==> config.mk <==
export PLATFORM = asap7
export DESIGN_NAME = uart_loopback_top
export DESIGN_NICKNAME = d
export VERILOG_FILES = /design/src/rtl/uart_pkg.sv /design/src/rtl/uart_baud_tick.sv /design/src/rtl/uart_rx_core.sv /design/src/rtl/uart_tx_core.sv /design/src/rtl/uart_loopback_top.sv
export SDC_FILE = /design/constraint.sdc
export NUM_CORES = 1
export LEC_CHECK = 0
export BUFFER_PORTS_ARGS = -buffer_cell BUFx2_ASAP7_75t_R
export CORE_ASPECT_RATIO = 1.25
export CORE_MARGIN = 1
export CORE_UTILIZATION = 35
export CORNER = BC
export DETAILED_ROUTE_END_ITERATION = 8
export SYNTH_ARGS = -nofsm -noshare
export SYNTH_HDL_FRONTEND = slang
export SYNTH_HIERARCHICAL = 1
export SYNTH_MINIMUM_KEEP_SIZE = 0
export SYNTH_SLANG_ARGS = --single-unit
==> constraint.sdc <==
# times in ps, capacitances in fF
create_clock -name clk -period 190 [get_ports clk]
set_input_delay 38 -clock clk [delete_from_list [all_inputs] [get_ports clk]]
set_output_delay 38 -clock clk [all_outputs]
set_load 1 [all_outputs]
==> src/rtl/uart_pkg.sv <==
// Shared UART definitions: FSM state encodings and frame/oversampling constants.
package uart_pkg;

    localparam int unsigned DATA_BITS = 8;
    localparam int unsigned MID_TICKS = 8;
    localparam int unsigned BIT_TICKS = 16;

    localparam int unsigned TICK_CW = $clog2(BIT_TICKS);
    localparam int unsigned BIT_CW  = $clog2(DATA_BITS);

    // Terminal counts used by both cores
    localparam logic [TICK_CW-1:0] MID_LAST  = TICK_CW'(MID_TICKS - 1);
    localparam logic [TICK_CW-1:0] BIT_LAST  = TICK_CW'(BIT_TICKS - 1);
    localparam logic [BIT_CW-1:0]  DATA_LAST = BIT_CW'(DATA_BITS - 1);

    typedef enum logic [1:0] {
        RX_IDLE,
        RX_START,
        RX_DATA,
        RX_STOP
    } rx_state_t;

    typedef enum logic [1:0] {
        TX_IDLE,
        TX_START,
        TX_DATA,
        TX_STOP
    } tx_state_t;

endpackage

==> src/rtl/uart_baud_tick.sv <==
// Free-running oversampling tick generator shared by the RX and TX cores.
module uart_baud_tick #(
    parameter int unsigned CLK_FREQ   = 100_000_000,
    parameter int unsigned BAUD       = 9600,
    parameter int unsigned OVERSAMPLE = 16
) (
    input  logic clk,
    input  logic rst,
    output logic tick
);

    localparam int unsigned DIV = CLK_FREQ / (BAUD * OVERSAMPLE);
    localparam int unsigned CW  = (DIV > 1) ? $clog2(DIV) : 1;
    localparam logic [CW-1:0] LAST = CW'(DIV - 1);

    logic [CW-1:0] cnt;

    // Count 0..DIV-1 and emit a one-cycle tick on the wrap
    always_ff @(posedge clk) begin
        if (!rst) begin
            cnt  <= '0;
            tick <= 1'b0;
        end else if (cnt == LAST) begin
            cnt  <= '0;
            tick <= 1'b1;
        end else begin
            cnt  <= cnt + CW'(1);
            tick <= 1'b0;
        end
    end

endmodule

==> src/rtl/uart_rx_core.sv <==
// 8N1 receiver: synchronises the line, samples mid-bit, strobes each good byte.
module uart_rx_core
    import uart_pkg::*;
(
    input  logic                 clk,
    input  logic                 rst,
    input  logic                 tick,
    input  logic                 line,
    output logic [DATA_BITS-1:0] data,
    output logic                 done
);

    logic                 sync1, rx_s;
    rx_state_t            state, state_next;
    logic [TICK_CW-1:0]   tick_cnt, tick_next;
    logic [BIT_CW-1:0]    bit_cnt, bit_next;
    logic [DATA_BITS-1:0] shift, shift_next;
    logic [DATA_BITS-1:0] data_next;
    logic                 done_next;
    // Cleared by a framing error so a held-low line is not taken as a new start
    logic                 armed, armed_next;

    // Two-flop synchroniser for the asynchronous serial input (idles high)
    always_ff @(posedge clk) begin
        if (!rst) begin
            sync1 <= 1'b1;
            rx_s  <= 1'b1;
        end else begin
            sync1 <= line;
            rx_s  <= sync1;
        end
    end

    // State and datapath registers
    always_ff @(posedge clk) begin
        if (!rst) begin
            state    <= RX_IDLE;
            tick_cnt <= '0;
            bit_cnt  <= '0;
            shift    <= '0;
            data     <= '0;
            done     <= 1'b0;
            armed    <= 1'b1;
        end else begin
            state    <= state_next;
            tick_cnt <= tick_next;
            bit_cnt  <= bit_next;
            shift    <= shift_next;
            data     <= data_next;
            done     <= done_next;
            armed    <= armed_next;
        end
    end

    // Next-state and datapath logic; every count advances only on a baud tick
    always_comb begin
        state_next = state;
        tick_next  = tick_cnt;
        bit_next   = bit_cnt;
        shift_next = shift;
        data_next  = data;
        done_next  = 1'b0;
        armed_next = armed;
        case (state)
            RX_IDLE: begin
                if (rx_s) begin
                    armed_next = 1'b1;
                end else if (armed) begin
                    state_next = RX_START;
                    tick_next  = '0;
                end
            end
            RX_START: begin
                if (tick) begin
                    if (tick_cnt == MID_LAST) begin
                        tick_next  = '0;
                        bit_next   = '0;
                        state_next = rx_s ? RX_IDLE : RX_DATA;
                    end else begin
                        tick_next = tick_cnt + TICK_CW'(1);
                    end
                end
            end
            RX_DATA: begin
                if (tick) begin
                    if (tick_cnt == BIT_LAST) begin
                        tick_next  = '0;
                        shift_next = {rx_s, shift[DATA_BITS-1:1]};
                        if (bit_cnt == DATA_LAST) begin
                            state_next = RX_STOP;
                        end else begin
                            bit_next = bit_cnt + BIT_CW'(1);
                        end
                    end else begin
                        tick_next = tick_cnt + TICK_CW'(1);
                    end
                end
            end
            RX_STOP: begin
                if (tick) begin
                    if (tick_cnt == BIT_LAST) begin
                        tick_next  = '0;
                        state_next = RX_IDLE;
                        if (rx_s) begin
                            data_next = shift;
                            done_next = 1'b1;
                        end else begin
                            armed_next = 1'b0;
                        end
                    end else begin
                        tick_next = tick_cnt + TICK_CW'(1);
                    end
                end
            end
            default: state_next = RX_IDLE;
        endcase
    end

endmodule

==> src/rtl/uart_tx_core.sv <==
// 8N1 transmitter: latches a byte on load while idle and shifts it out LSB first.
module uart_tx_core
    import uart_pkg::*;
(
    input  logic                 clk,
    input  logic                 rst,
    input  logic                 tick,
    input  logic                 load,
    input  logic [DATA_BITS-1:0] data,
    output logic                 line
);

    tx_state_t            state, state_next;
    logic [TICK_CW-1:0]   tick_cnt, tick_next;
    logic [BIT_CW-1:0]    bit_cnt, bit_next;
    logic [DATA_BITS-1:0] shift, shift_next;
    logic                 line_next;

    // State, datapath and registered line output
    always_ff @(posedge clk) begin
        if (!rst) begin
            state    <= TX_IDLE;
            tick_cnt <= '0;
            bit_cnt  <= '0;
            shift    <= '0;
            line     <= 1'b1;
        end else begin
            state    <= state_next;
            tick_cnt <= tick_next;
            bit_cnt  <= bit_next;
            shift    <= shift_next;
            line     <= line_next;
        end
    end

    // Next-state logic; the line value is computed for the state being entered
    always_comb begin
        state_next = state;
        tick_next  = tick_cnt;
        bit_next   = bit_cnt;
        shift_next = shift;
        line_next  = line;
        case (state)
            TX_IDLE: begin
                line_next = 1'b1;
                if (load) begin
                    shift_next = data;
                    tick_next  = '0;
                    state_next = TX_START;
                    line_next  = 1'b0;
                end
            end
            TX_START: begin
                if (tick) begin
                    if (tick_cnt == BIT_LAST) begin
                        tick_next  = '0;
                        bit_next   = '0;
                        state_next = TX_DATA;
                        line_next  = shift[0];
                    end else begin
                        tick_next = tick_cnt + TICK_CW'(1);
                    end
                end
            end
            TX_DATA: begin
                if (tick) begin
                    if (tick_cnt == BIT_LAST) begin
                        tick_next = '0;
                        if (bit_cnt == DATA_LAST) begin
                            state_next = TX_STOP;
                            line_next  = 1'b1;
                        end else begin
                            bit_next   = bit_cnt + BIT_CW'(1);
                            shift_next = {1'b0, shift[DATA_BITS-1:1]};
                            line_next  = shift[1];
                        end
                    end else begin
                        tick_next = tick_cnt + TICK_CW'(1);
                    end
                end
            end
            TX_STOP: begin
                if (tick) begin
                    if (tick_cnt == BIT_LAST) begin
                        tick_next  = '0;
                        state_next = TX_IDLE;
                        line_next  = 1'b1;
                    end else begin
                        tick_next = tick_cnt + TICK_CW'(1);
                    end
                end
            end
            default: begin
                state_next = TX_IDLE;
                line_next  = 1'b1;
            end
        endcase
    end

endmodule

==> src/rtl/uart_loopback_top.sv <==
// UART echo: every correctly received byte is reported and retransmitted.
module uart_loopback_top #(
    parameter int unsigned CLK_FREQ   = 100_000_000,
    parameter int unsigned BAUD       = 9600,
    parameter int unsigned OVERSAMPLE = 16
) (
    input  logic       clk,
    input  logic       rst,
    input  logic       uart_rx,
    output logic       uart_tx,
    output logic [7:0] rx_data,
    output logic       rx_done
);

    logic tick;

    uart_baud_tick #(
        .CLK_FREQ  (CLK_FREQ),
        .BAUD      (BAUD),
        .OVERSAMPLE(OVERSAMPLE)
    ) u_baud (
        .clk (clk),
        .rst (rst),
        .tick(tick)
    );

    uart_rx_core u_rx (
        .clk (clk),
        .rst (rst),
        .tick(tick),
        .line(uart_rx),
        .data(rx_data),
        .done(rx_done)
    );

    // Loopback: a byte arriving while TX is busy is simply not loaded
    uart_tx_core u_tx (
        .clk (clk),
        .rst (rst),
        .tick(tick),
        .load(rx_done),
        .data(rx_data),
        .line(uart_tx)
    );

endmodule

Word-level counts from Yosys, hierarchy flattened
Index checks and enable logic that the tools add are counted.
W data, S select, Z words.
{"block": "totals", "out_inout_bits": 10, "in_bits": 3, "ff_bits": 58, "elab_cells": 142}
{"block": "op_classes", "n_bitwise": 1, "mux": 64, "reduce_logical": 21, "n_eq_ne": 35, "add_sub_neg": 5}
{"cell": "$mux W2", "count": 18}
{"cell": "$mux W4", "count": 9}
{"cell": "$mux W8", "count": 4}
{"cell": "$mux W3", "count": 10}
{"cell": "$ne A2 B1 Y1 const B", "count": 12}
{"cell": "$ne A2 B2 Y1 const B", "count": 11}
{"cell": "$reduce_and A6 Y1", "count": 3}
{"cell": "$pmux W2 S4", "count": 2}
{"cell": "$pmux W8 S2", "count": 1}
{"cell": "$mux W1", "count": 14}
{"cell": "$pmux W3 S2", "count": 2}
{"cell": "$pmux W4 S3", "count": 1}
{"cell": "$reduce_and A4 Y1", "count": 3}
{"cell": "$add A10 B1 Y10 const B", "count": 1}
{"cell": "$eq A10 B10 Y1 const B", "count": 1}
{"cell": "$reduce_and A5 Y1", "count": 2}
{"cell": "$reduce_and A9 Y1", "count": 1}
{"cell": "$add A4 B1 Y4 const B", "count": 2}
{"cell": "$eq A2 B2 Y1 const B", "count": 4}
{"cell": "$eq A4 B4 Y1 const B", "count": 2}
{"cell": "$pmux W4 S2", "count": 1}
{"cell": "$reduce_and A8 Y1", "count": 1}
{"cell": "$reduce_bool A2 Y1", "count": 4}
{"cell": "$add A3 B1 Y3 const B", "count": 2}
{"cell": "other kinds (11)", "count": 15}

Longest topological paths before layout
Gate-level depths: netlist of run 1.
{"block": "logic_depth", "word_depth": 5, "ltp_mapped": 8}

Modules after synthesis
Netlist of run 1, hierarchy kept.
{"mod": "uart_rx_core", "area_each_um2": 20.048, "instances": 1, "cells_each": 158}
{"mod": "uart_tx_core", "area_each_um2": 16.155, "instances": 1, "cells_each": 131}
{"mod": "uart_baud_tick", "area_each_um2": 6.736, "instances": 1, "cells_each": 48}

Worst setup path before layout of run 1
No wires, ideal clock.
{"block": "synth_path", "kind": "flip-flop to flip-flop", "from": "register u_rx.tick_cnt[0]", "to": "register u_rx.data[1]", "required_time_ps": 174.8, "synth_period_minus_slack_ps": 209.9, "stages_incl_launch_ff": 8, "setup_time_ps": 15.2, "slack_ps": -19.9, "n_path_buf": 2, "arrival_time_ps": 194.7, "cell_sequence": "DFFHQNx1 -> OR3x2 -> OR2x6 -> OR5x1 -> BUFx6f -> BUFx12f -> NAND2x1 -> OA211x2"}
{"block": "synth_via", "elab_chain_len": 2}
{"element": "from (decl)", "line_no": "uart_rx_core.sv:15", "source": "logic [TICK_CW-1:0] tick_cnt, tick_next;"}
{"element": "from (signal assigned)", "line_no": "uart_rx_core.sv:46", "source": "tick_cnt <= tick_next;"}
{"element": "$eq A4 B4 Y1", "line_no": "uart_rx_core.sv:101", "source": "if (tick_cnt == BIT_LAST) begin"}
{"element": "$reduce_and A4 Y1 (no line)"}
{"element": "to (signal assigned)", "line_no": "uart_rx_core.sv:49", "source": "data <= data_next;"}
{"element": "to (decl)", "line_no": "uart_rx_core.sv:9", "source": "output logic [DATA_BITS-1:0] data,"}
No other way between the ends.
A chain may end at the register's enable or synchronous reset.

Worst setup path in the final report of run 1
{"block": "layout_path", "from": "register u_rx.tick_cnt[0]", "to": "register u_rx.shift[0]"}
{"block": "layout_via", "elab_chain_len": 2}
{"element": "$eq A4 B4 Y1", "line_no": "uart_rx_core.sv:86", "source": "if (tick_cnt == BIT_LAST) begin"}
{"element": "$reduce_and A3 Y1 (no line)"}
{"element": "to (signal assigned)", "line_no": "uart_rx_core.sv:48", "source": "shift <= shift_next;"}
{"element": "to (decl)", "line_no": "uart_rx_core.sv:17", "source": "logic [DATA_BITS-1:0] shift, shift_next;"}
No other way between the ends.

==> metrics.txt, run 1 <==
leading cell types by count after synthesis DFFHQNx1_ASAP7_75t_R (58), INVx1_ASAP7_75t_R (52), NAND2x1_ASAP7_75t_R (32); routed wl M3 338 µm; Setup Fix Bufs, Post-CTS 0; Die Wd 11.9 µm; number of cells on the worst reg-to-reg path 5; final hold viol count 0; cell area after technology mapping 42.9 µm²; total DRC errors in the routed layout 0; Post-Route WL 694 µm; routability cong. 0.508; critical path endpoint u_rx/shift[0]; Warnings, synthesis 35; synthesized instance count 337; total setup violations reported at the end of the flow 0; routed wire length on M4 about 34 µm; number of cells upsized or downsized after cts 0; count of input and output buffers 12; top cell type's share of synthesized area 0.394; most common cell in the synthesized netlist DFFHQNx1_ASAP7_75t_R; filler cell count in the final layout 586; latest clock arrival within the worst-skew pair 45 ps; FF+latch count, synth 58; effective utilization at floorplan 0.360; headroom to the max-slew limit 0.822; Die Height ~14 µm; maximum number of pins on one net before global-route repair 20; number of global-route vias before repair about 2800; PwrDens 18300 mW/mm²; Detailed Routing Iterations Pass 1 2; LEAKAGE roughly 34 nW; gr usage total 0.0521; M2 layer wirelength in the final routing between 300 and 400 µm; Layout Skew 2.40 ps; FP Rows 45; leftover overflow at the end of global routing 0; worst min-delay path class in2reg; CP max FO 16; time the final worst path needs with I/O delays and setup 187 ps; setup repair after global routing missed its margin no; count of maximum capacitance violations 0; Num CTS Buffers 9; antenna violation net count after detailed routing 0; status finished, final reports clean; drt first-iter violations between 50 and 60; category of the worst setup path capture point register; Mapped Avg Cell Area about 0.13 µm²; prevailing post-synth register cell DFFHQNx1_ASAP7_75t_R; async set or reset register ratio after synthesis 0; endpoint of the worst register-to-register path u_rx/shift[0]; CTS tree done; average wire length per cell after detail routing 1.50 µm; worst r2r src u_rx/tick_cnt[0]; total power consumption of the routed design roughly 0.0009 W; I/O pin cnt 13; final standard cell utilization of the core 0.411; number of distinct standard cells referenced by the synthesized netlist 38; total non-filler cell area in the finished layout 49.0 µm²; beginning of the worst hold path uart_rx; depth of the CTS H-tree 3; Std-Cell Core Area between 100 and 150 µm²; highest attainable clock frequency 5360 MHz; Arr. time, crit path 224 ps; required time at the worst-slack endpoint 227 ps; global-route wire length before repair 1180 µm; critical path class reg2reg; share of the cycle needed by the critical path after routing 0.983; CTS max path bufs 2; top layer reached by signal wires M5; routed via count divided by cell count 6.15; cell at the root of the clock tree BUFx4_ASAP7_75t_R; HPWL after detailed placement 507 µm; Antenna Cells 0; sequential area share after synthesis 0.394; top cells by area, synth DFFHQNx1_ASAP7_75t_R (39%), OA211x2_ASAP7_75t_R (7.9%), NAND2x1_ASAP7_75t_R (6.5%); Worst Setup Start Kind register; Pins Over Slew Limit 0; area enclosed by the die boundary 171 µm²; Synth Net Count 340; area after detailed placement 47.1 µm²; transition time of the tightest slew-check pin 56.8 ps; Synth area leader DFFHQNx1_ASAP7_75t_R; area grow syn2layout 14.2%; reg2reg setup slack 3 ps; CP startpoint u_rx/tick_cnt[0]; clock sinks 58; fraction of layout instances using a drive strength above 1 0.380; Reg clk slew, reported paths 15 ps; peak ir drop on the vdd network 5.86 mV; NumNets Final 372; via count 2852
critical path, stage by stage, from the launching register on:
cell and delay, ps:
DFFHQNx2_ASAP7_75t_R 43, OR3x2_ASAP7_75t_R 27, OR2x6_ASAP7_75t_R 20, OR4x2_ASAP7_75t_R 50, NAND2x1_ASAP7_75t_R 14, OA211x2_ASAP7_75t_R 21
through the flow:
| step | std cells | setup WS (ps) | setup TNS [ps] | hold slack, ps |
|---|---|---|---|---|
| global route | 464 | 0.496 | 0 | 10.9 |
| floorplan | 337 | -17.0 | -130 | 30.4 |
| finish | 464 | 3.32 | 0 | 12.9 |
| global placement | 447 | 1.84 | 0 | 30.6 |
| CTS | 463 | 3.28 | 0 | 0.230 |
| detailed placement | 447 | 0.0485 | 0 | 30.8 |
cell families after synthesis:
family                 share of synthesized area
buffers and inverters                     0.0958
AND/OR/NAND/NOR                            0.272
XOR/XNOR                                  0.0224
AO/OA/AOI/OAI                              0.216
flip-flops                                 0.394
final cells by class:
cell class                 count  area, µm²  area share
clock buffer                  13       1.62      0.0330
inverter                      52       2.27      0.0464
timing repair buffer          39       3.40      0.0693
clock inverter                 3      0.219     0.00446
multi-input combinational    209       22.0       0.448
sequential                    58       16.9       0.345
tap                           90       2.62      0.0535
flip-flops by register name (all words and copies together) (netlist names), 2 cells and up:
signal / flops
u_rx/shift: 8
u_tx/tick_cnt: 4
u_rx/bit_cnt: 3
u_rx/data: 8
u_tx/state: 2
u_tx/bit_cnt: 3
u_tx/shift: 8
u_baud/cnt: 10
u_rx/tick_cnt: 4
u_rx/state: 2
placed cells by master (no fill, tap or decap), drive strengths merged, types with 6 or more instances in the layout:
cell type,instances
AND4,6
OAI21,6
BUF,52
NOR2,10
INV,55
DFFHQN,58
AND2,15
AND3,22
OA211,29
NAND2,32
AO21,13
OR3,17
OA21,21
where the power goes:
| group | internal, W | switching, W | total [W] | leakage, nW |
|---|---|---|---|---|
| clock network | 0.000216 | 0.000178 | 0.000395 | 1.46 |
| registers | 0.000463 | 0.00000295 | 0.000466 | 9.46 |
| logic | 0.0000164 | 0.0000190 | 0.0000354 | 22.9 |
routing by layer:
| layer | vias to the layer above | GRT usage |
|---|---|---|
| M5 | 0 | 0.0178 |
| M6 | 0 | 0 |
| M7 | - | 0 |
| M4 | 18 | 0.0155 |
| M1 | 1218 | - |
| M2 | 1540 | 0.120 |
| M3 | 76 | 0.101 |
worst min-delay path by stage:
stage	slack (ps)	depth (start not counted)	end
after floorplan	30	1	u_rx/rx_s
after global placement	31	1	u_rx/rx_s
after detailed placement	31	1	u_rx/rx_s
after CTS	0.2	3	u_rx/sync1
after global routing	11	4	u_rx/sync1
final	13	4	u_rx/sync1
repair_timing:
action                                 CTS  global route
endpoints found under the hold margin    0             1
setup endpoints to repair                0             5
hold buffers                             0             1
(Power assumes the default switching activity.)
==> run 2, diff against run 1 <==
CORE_MARGIN = 0.5   (was 1)
SLEW_MARGIN = 20   (was default)
==> metrics.txt, run 2 (synthesis gave the netlist of run 1 again) <==
CTS max path bufs 2; cell type group with the largest total delay on the critical path simple AND/OR/NAND/NOR gates; routed wire length on M4 30 µm; highest cell delay on the worst timing path 58 ps; max FFs per register 10; worst setup slack after layout between 9 and 10 ps; Arr. time, crit path between 200 and 250 ps; count of input and output buffers 12; peak ir drop on the vdd network 4.74 mV; via count 2878; cell at the root of the clock tree BUFx4_ASAP7_75t_R; routability cong. a little over 0.5; cell with the biggest individual delay on the critical path DFFHQNx1_ASAP7_75t_R; worst min-delay path class in2reg; number of cells upsized or downsized after cts 0; Pins Over Slew Limit 0; status finished, final reports clean; Antenna Cells 0; Num CTS Buffers 9; total DRC errors in the routed layout 0; average wire length per cell after detail routing 1.50 µm; leftover overflow at the end of global routing 0; Cell Count, Final, Fillers Out 464; LEAKAGE between 30 and 40 nW; Die Height 13.4 µm; commonest non-fill, non-tap cell in the layout DFFHQNx1_ASAP7_75t_R; Post-Route WL about 700 µm; share of the cycle needed by the critical path after routing 0.949; CTS tree done; headroom to the max-slew limit 0.838; latest clock arrival within the worst-skew pair 46 ps; Setup Slack @ Placement -0.139 ps; setup repair after global routing missed its margin no; Layout Skew 2.67 ps; M2 layer wirelength in the final routing 307 µm; count of maximum capacitance violations 0; final-layout worst hold slack between 10 and 15 ps; time the final worst path needs with I/O delays and setup 180 ps; maximum number of pins on one net before global-route repair 25; Reg clk slew, reported paths approximately 15 ps; gr usage total 0.0611; required time at the worst-slack endpoint around 230 ps; category of the worst setup path capture point register; global-route wire length before repair 1170 µm; routed wl M3 about 340 µm; top register by number of flip-flops u_baud/cnt; highest attainable clock frequency 5550 MHz; list of cells traversed by the critical path XOR2x2 > NOR2x1 > AND5x1 > AND4x1 > OA21x2; critical path class reg2reg; Worst Setup Start Kind register; clock sinks 58; HPWL after detailed placement approximately 500 µm; cell total after placement 446; NumNets Final approximately 370; antenna violation net count after detailed routing 0; effective utilization at floorplan 0.360; FP Rows 45; Std-Cell Core Area 119 µm²; routed via count divided by cell count 6.20; final hold viol count 0; I/O pin cnt 13; top layer reached by signal wires M5; drt first-iter violations 111; transition time of the tightest slew-check pin 51.9 ps; total power consumption of the routed design ~0.00095 W; area grow syn2layout 15.0%; depth of the CTS H-tree 3; fraction of layout instances using a drive strength above 1 0.380; total setup violations reported at the end of the flow 0; area enclosed by the die boundary between 100 and 150 µm²; CP max FO 8; critical path buffer and inverter count 0; number of global-route vias before repair 2695; Detailed Routing Iterations Pass 1 3; leading cell types in the layout, fill and taps excluded DFFHQNx1_ASAP7_75t_R (57), INVx1_ASAP7_75t_R (52), NAND2x1_ASAP7_75t_R (31); Die Wd 10.9 µm; PwrDens 19300 mW/mm²
==> run 2: cell count changes in the layout (fill, tap and decap cells not counted) <==
cell | previous run | this run
BUFx4f_ASAP7_75t_R | 2 | 1
BUFx6f_ASAP7_75t_R | 3 | 4
INVx3_ASAP7_75t_R | 3 | 2
BUFx12_ASAP7_75t_R | 2 | 4
BUFx3_ASAP7_75t_R | 23 | 22
==> run 2: final cells by class <==
cell class / instances / area [µm²]
clock buffer: 14 / 1.97
sequential: 58 / 16.9
tap: 90 / 2.62
fill: 585 / 70.0
multi-input combinational: 209 / 22.0
timing repair buffer: 39 / 3.46
inverter: 52 / 2.27
clock inverter: 2 / 0.146
==> run 2: final timing paths <==
check,startpoint,to,slack [ps],cells after the start
min reg2reg,u_rx/sync1,u_rx/rx_s,31,1
min,uart_rx,u_rx/sync1,13,4
max reg2reg,u_rx/state[1],u_rx/bit_cnt[2],10,5
max,u_rx/state[1],u_rx/bit_cnt[2],10,5
==> run 2: where the power goes <==
part | total, W | switching [W] | leakage [nW] | internal (W)
clock | 0.000451 | 0.000179 | 1.78 | 0.000271
sequential | 0.000466 | 0.00000290 | 9.46 | 0.000463
combinational | 0.0000354 | 0.0000194 | 23.2 | 0.0000160
==> run 2: repair_timing <==
item / 4_1_cts / 5_1_grt
endpoints found under the hold margin: 1 / 0
setup buffers: 0 / 1
hold buffers: 1 / 0
setup endpoints to repair: 0 / 5
==> run 2: routing by layer <==
| metal | vias to the layer above | global-route usage |
|---|---|---|
| M5 | 0 | 0.0227 |
| M3 | 75 | 0.121 |
| M1 | 1218 | - |
| M6 | 0 | 0 |
| M7 | - | 0 |
| M2 | 1571 | 0.134 |
| M4 | 14 | 0.0185 |
==> run 2: worst reg2reg max path, stage delays in order, from the launching register on <==
cell	delay, ps
DFFHQNx1_ASAP7_75t_R	58
XOR2x2_ASAP7_75t_R	31
NOR2x1_ASAP7_75t_R	11
AND5x1_ASAP7_75t_R	34
AND4x1_ASAP7_75t_R	24
OA21x2_ASAP7_75t_R	16
==> run 2: through the flow <==
step	setup TNS [ps]	cell area (µm²)	utilization
after floorplan	-130	43.0	-
after global placement	0	47.0	0.394
after detailed placement	-0.139	47.0	0.394
after CTS	0	49.2	0.412
after global routing	0	49.4	0.413
final	0	49.4	0.413
==> run 3, diff against run 2 <==
ABC_AREA = 1   (was default)
SYNTH_HIERARCHICAL = default   (was 1)
SYNTH_MINIMUM_KEEP_SIZE = default   (was 0)
==> metrics.txt, run 3 <==
headroom to the max-slew limit 0.730; effective utilization at floorplan 0.356; critical path class reg2reg; highest attainable clock frequency between 5000 and 6000 MHz; total DRC errors in the routed layout 0; via count 2984; time the final worst path needs with I/O delays and setup 180 ps; total setup violations reported at the end of the flow 0; gr usage total 0.0607; list of cells traversed by the critical path BUFx6f > INVx8 > NAND2x2 > AOI21x1 > NOR2x1 > NAND2x1 > OAI21x1 > NOR2x1; final hold viol count 0; total power consumption of the routed design 0.00114 W; maximum number of pins on one net before global-route repair 21; Mapped Avg Cell Area 0.124 µm²; top cell type's share of synthesized area 0.354; leftover overflow at the end of global routing 0; latest clock arrival within the worst-skew pair 46 ps; transition time of the tightest slew-check pin 86.3 ps; leading cell types in the layout, fill and taps excluded DFFHQNx1_ASAP7_75t_R (57), INVx1_ASAP7_75t_R (56), NOR2x1_ASAP7_75t_R (50); highest cell delay on the worst timing path about 38 ps; worst min-delay path class in2reg; share of the cycle needed by the critical path after routing 0.948; most used cell along the critical path NOR2x1_ASAP7_75t_R; area enclosed by the die boundary 161 µm²; Detailed Routing Iterations Pass 1 2; setup TNS 0 ps; setup repair after global routing missed its margin no; cell area after technology mapping 47.8 µm²; synthesized instance count around 380; number of distinct standard cells referenced by the synthesized netlist 27; CTS tree done; NumNets Final roughly 420; final standard cell utilization of the core 0.404; peak ir drop on the vdd network 6.00 mV; count of maximum capacitance violations 0; Layout Skew 3.06 ps; top cells by area, synth DFFHQNx1_ASAP7_75t_R (35%), AOI21x1_ASAP7_75t_R (10%), NOR2x1_ASAP7_75t_R (9.2%); Worst Setup Start Kind register; Std-Cell Core Area 134 µm²; commonest non-fill, non-tap cell in the layout DFFHQNx1_ASAP7_75t_R; prevailing post-synth register cell DFFHQNx1_ASAP7_75t_R; Arr. time, crit path 219 ps; average wire length per cell after detail routing approximately 1.4 µm; Reg clk slew, reported paths roughly 16 ps; final-layout worst hold slack around 7.2 ps; most common cell in the synthesized netlist DFFHQNx1_ASAP7_75t_R; count of input and output buffers 12; depth of the CTS H-tree 3; Die Height 14.1 µm; number of global-route vias before repair 2969; category of the worst setup path capture point register; number of cells on the worst reg-to-reg path 8; CP max FO 7; sequential area share after synthesis 0.354; FP Rows between 40 and 50; Post-Route WL just over 700 µm; antenna violation net count after detailed routing 0; Synth area leader DFFHQNx1_ASAP7_75t_R; LEAKAGE 33.8 nW; required time at the worst-slack endpoint ~230 ps; CTS max path bufs 2; cell with the biggest individual delay on the critical path DFFHQNx1_ASAP7_75t_R; global-route wire length before repair 1280 µm; clock sinks 58; leading cell types by count after synthesis DFFHQNx1_ASAP7_75t_R (58), INVx1_ASAP7_75t_R (56), NOR2x1_ASAP7_75t_R (50); Synth Net Count 387; drt first-iter violations 43; HPWL after detailed placement 560 µm; Num CTS Buffers 9; Antenna Cells 0; routability cong. 0.519; I/O pin cnt 13; number of cells on the worst hold path 2; Die Wd between 10 and 15 µm; routed via count divided by cell count about 5.7; async set or reset register ratio after synthesis 0; area grow syn2layout 13.6%; Warnings, synthesis 1; FF+latch count, synth 58; cell at the root of the clock tree BUFx4_ASAP7_75t_R; PwrDens 20900 mW/mm²; Pins Over Slew Limit 0; max FFs per register 10; top register by number of flip-flops u_baud.cnt; hold buffer count at cts 0; fraction of layout instances using a drive strength above 1 0.213; status finished, final reports clean
run 3: changes by cell type after synthesis, sizes merged, moves of 5 or more:
cell   delta
AO21      +6
OA211    -28
NOR2     +43
OA21     -14
AND4      -5
NAND2    +11
AOI21    +41
NAND3    +11
OR3      -15
AND3     -15
OAI21    +28
INV       +6
run 3: stage by stage:
step,worst slack [ps],instances,instance area [µm²]
final,9.81,519,54.3
after global routing,0.343,519,54.3
after CTS,5.05,514,53.8
after detailed placement,4.30,499,52.1
after global placement,6.60,499,52.1
after floorplan,1.92,384,47.8
run 3: worst max-delay path, delay by kind of cell (launching register included):
family | cells | cell delay (ps)
AOI/OAI and AO/OA | 2 | 32
buffers and inverters | 2 | 28
and+or+nand+nor | 4 | 72
DFF | 1 | 38
run 3: cell families (layout without fill, tap and decap cells):
kind of cell              after synthesis  in the layout  synth area share
AOI/OAI and AO/OA                     106            106             0.247
xor gates and xnor gates                5              5            0.0168
buffers and inverters                  72            110            0.0839
DFF                                    58             58             0.354
and+or+nand+nor                       143            144             0.298
run 3: final timing paths:
check | from | to | slack, ps
setup / recovery | u_tx.state[1] | u_tx.shift[1] | 10
hold / removal | uart_rx | u_rx.sync1 | 7
setup reg to reg | u_tx.state[1] | u_tx.shift[1] | 10
hold reg to reg | u_rx.sync1 | u_rx.rx_s | 31
run 3: layout make-up:
class	instances	area, µm²
inverters	58	2.67
flip-flops and latches	58	16.9
repair buffers	37	3.24
well taps	96	2.80
multi-input cells	255	26.9
clock buffers	14	1.65
clock inverters	1	0.0729
fillers	683	80.1
run 3: metal layers:
metal	global-route usage	part of all wire	wire, µm
M2	0.126	0.40	293
M3	0.130	0.53	387
M4	0.0147	0.036	26
M5	0.0234	0.025	18
M6	0	0	0
M7	0	0	0
run 3: what timing repair did:
item / in CTS / in global routing
hold endpoints to repair: 0 / 0
setup endpoints to repair: 0 / 15
setup buffers: 0 / 4
gates resized for setup: 0 / 1
run 3: power by group:
group / internal [W] / total, W / switching, W
Clock: 0.000212 / 0.000379 / 0.000167
Combinational: 0.0000978 / 0.000233 / 0.000136
Sequential: 0.000502 / 0.000523 / 0.0000211
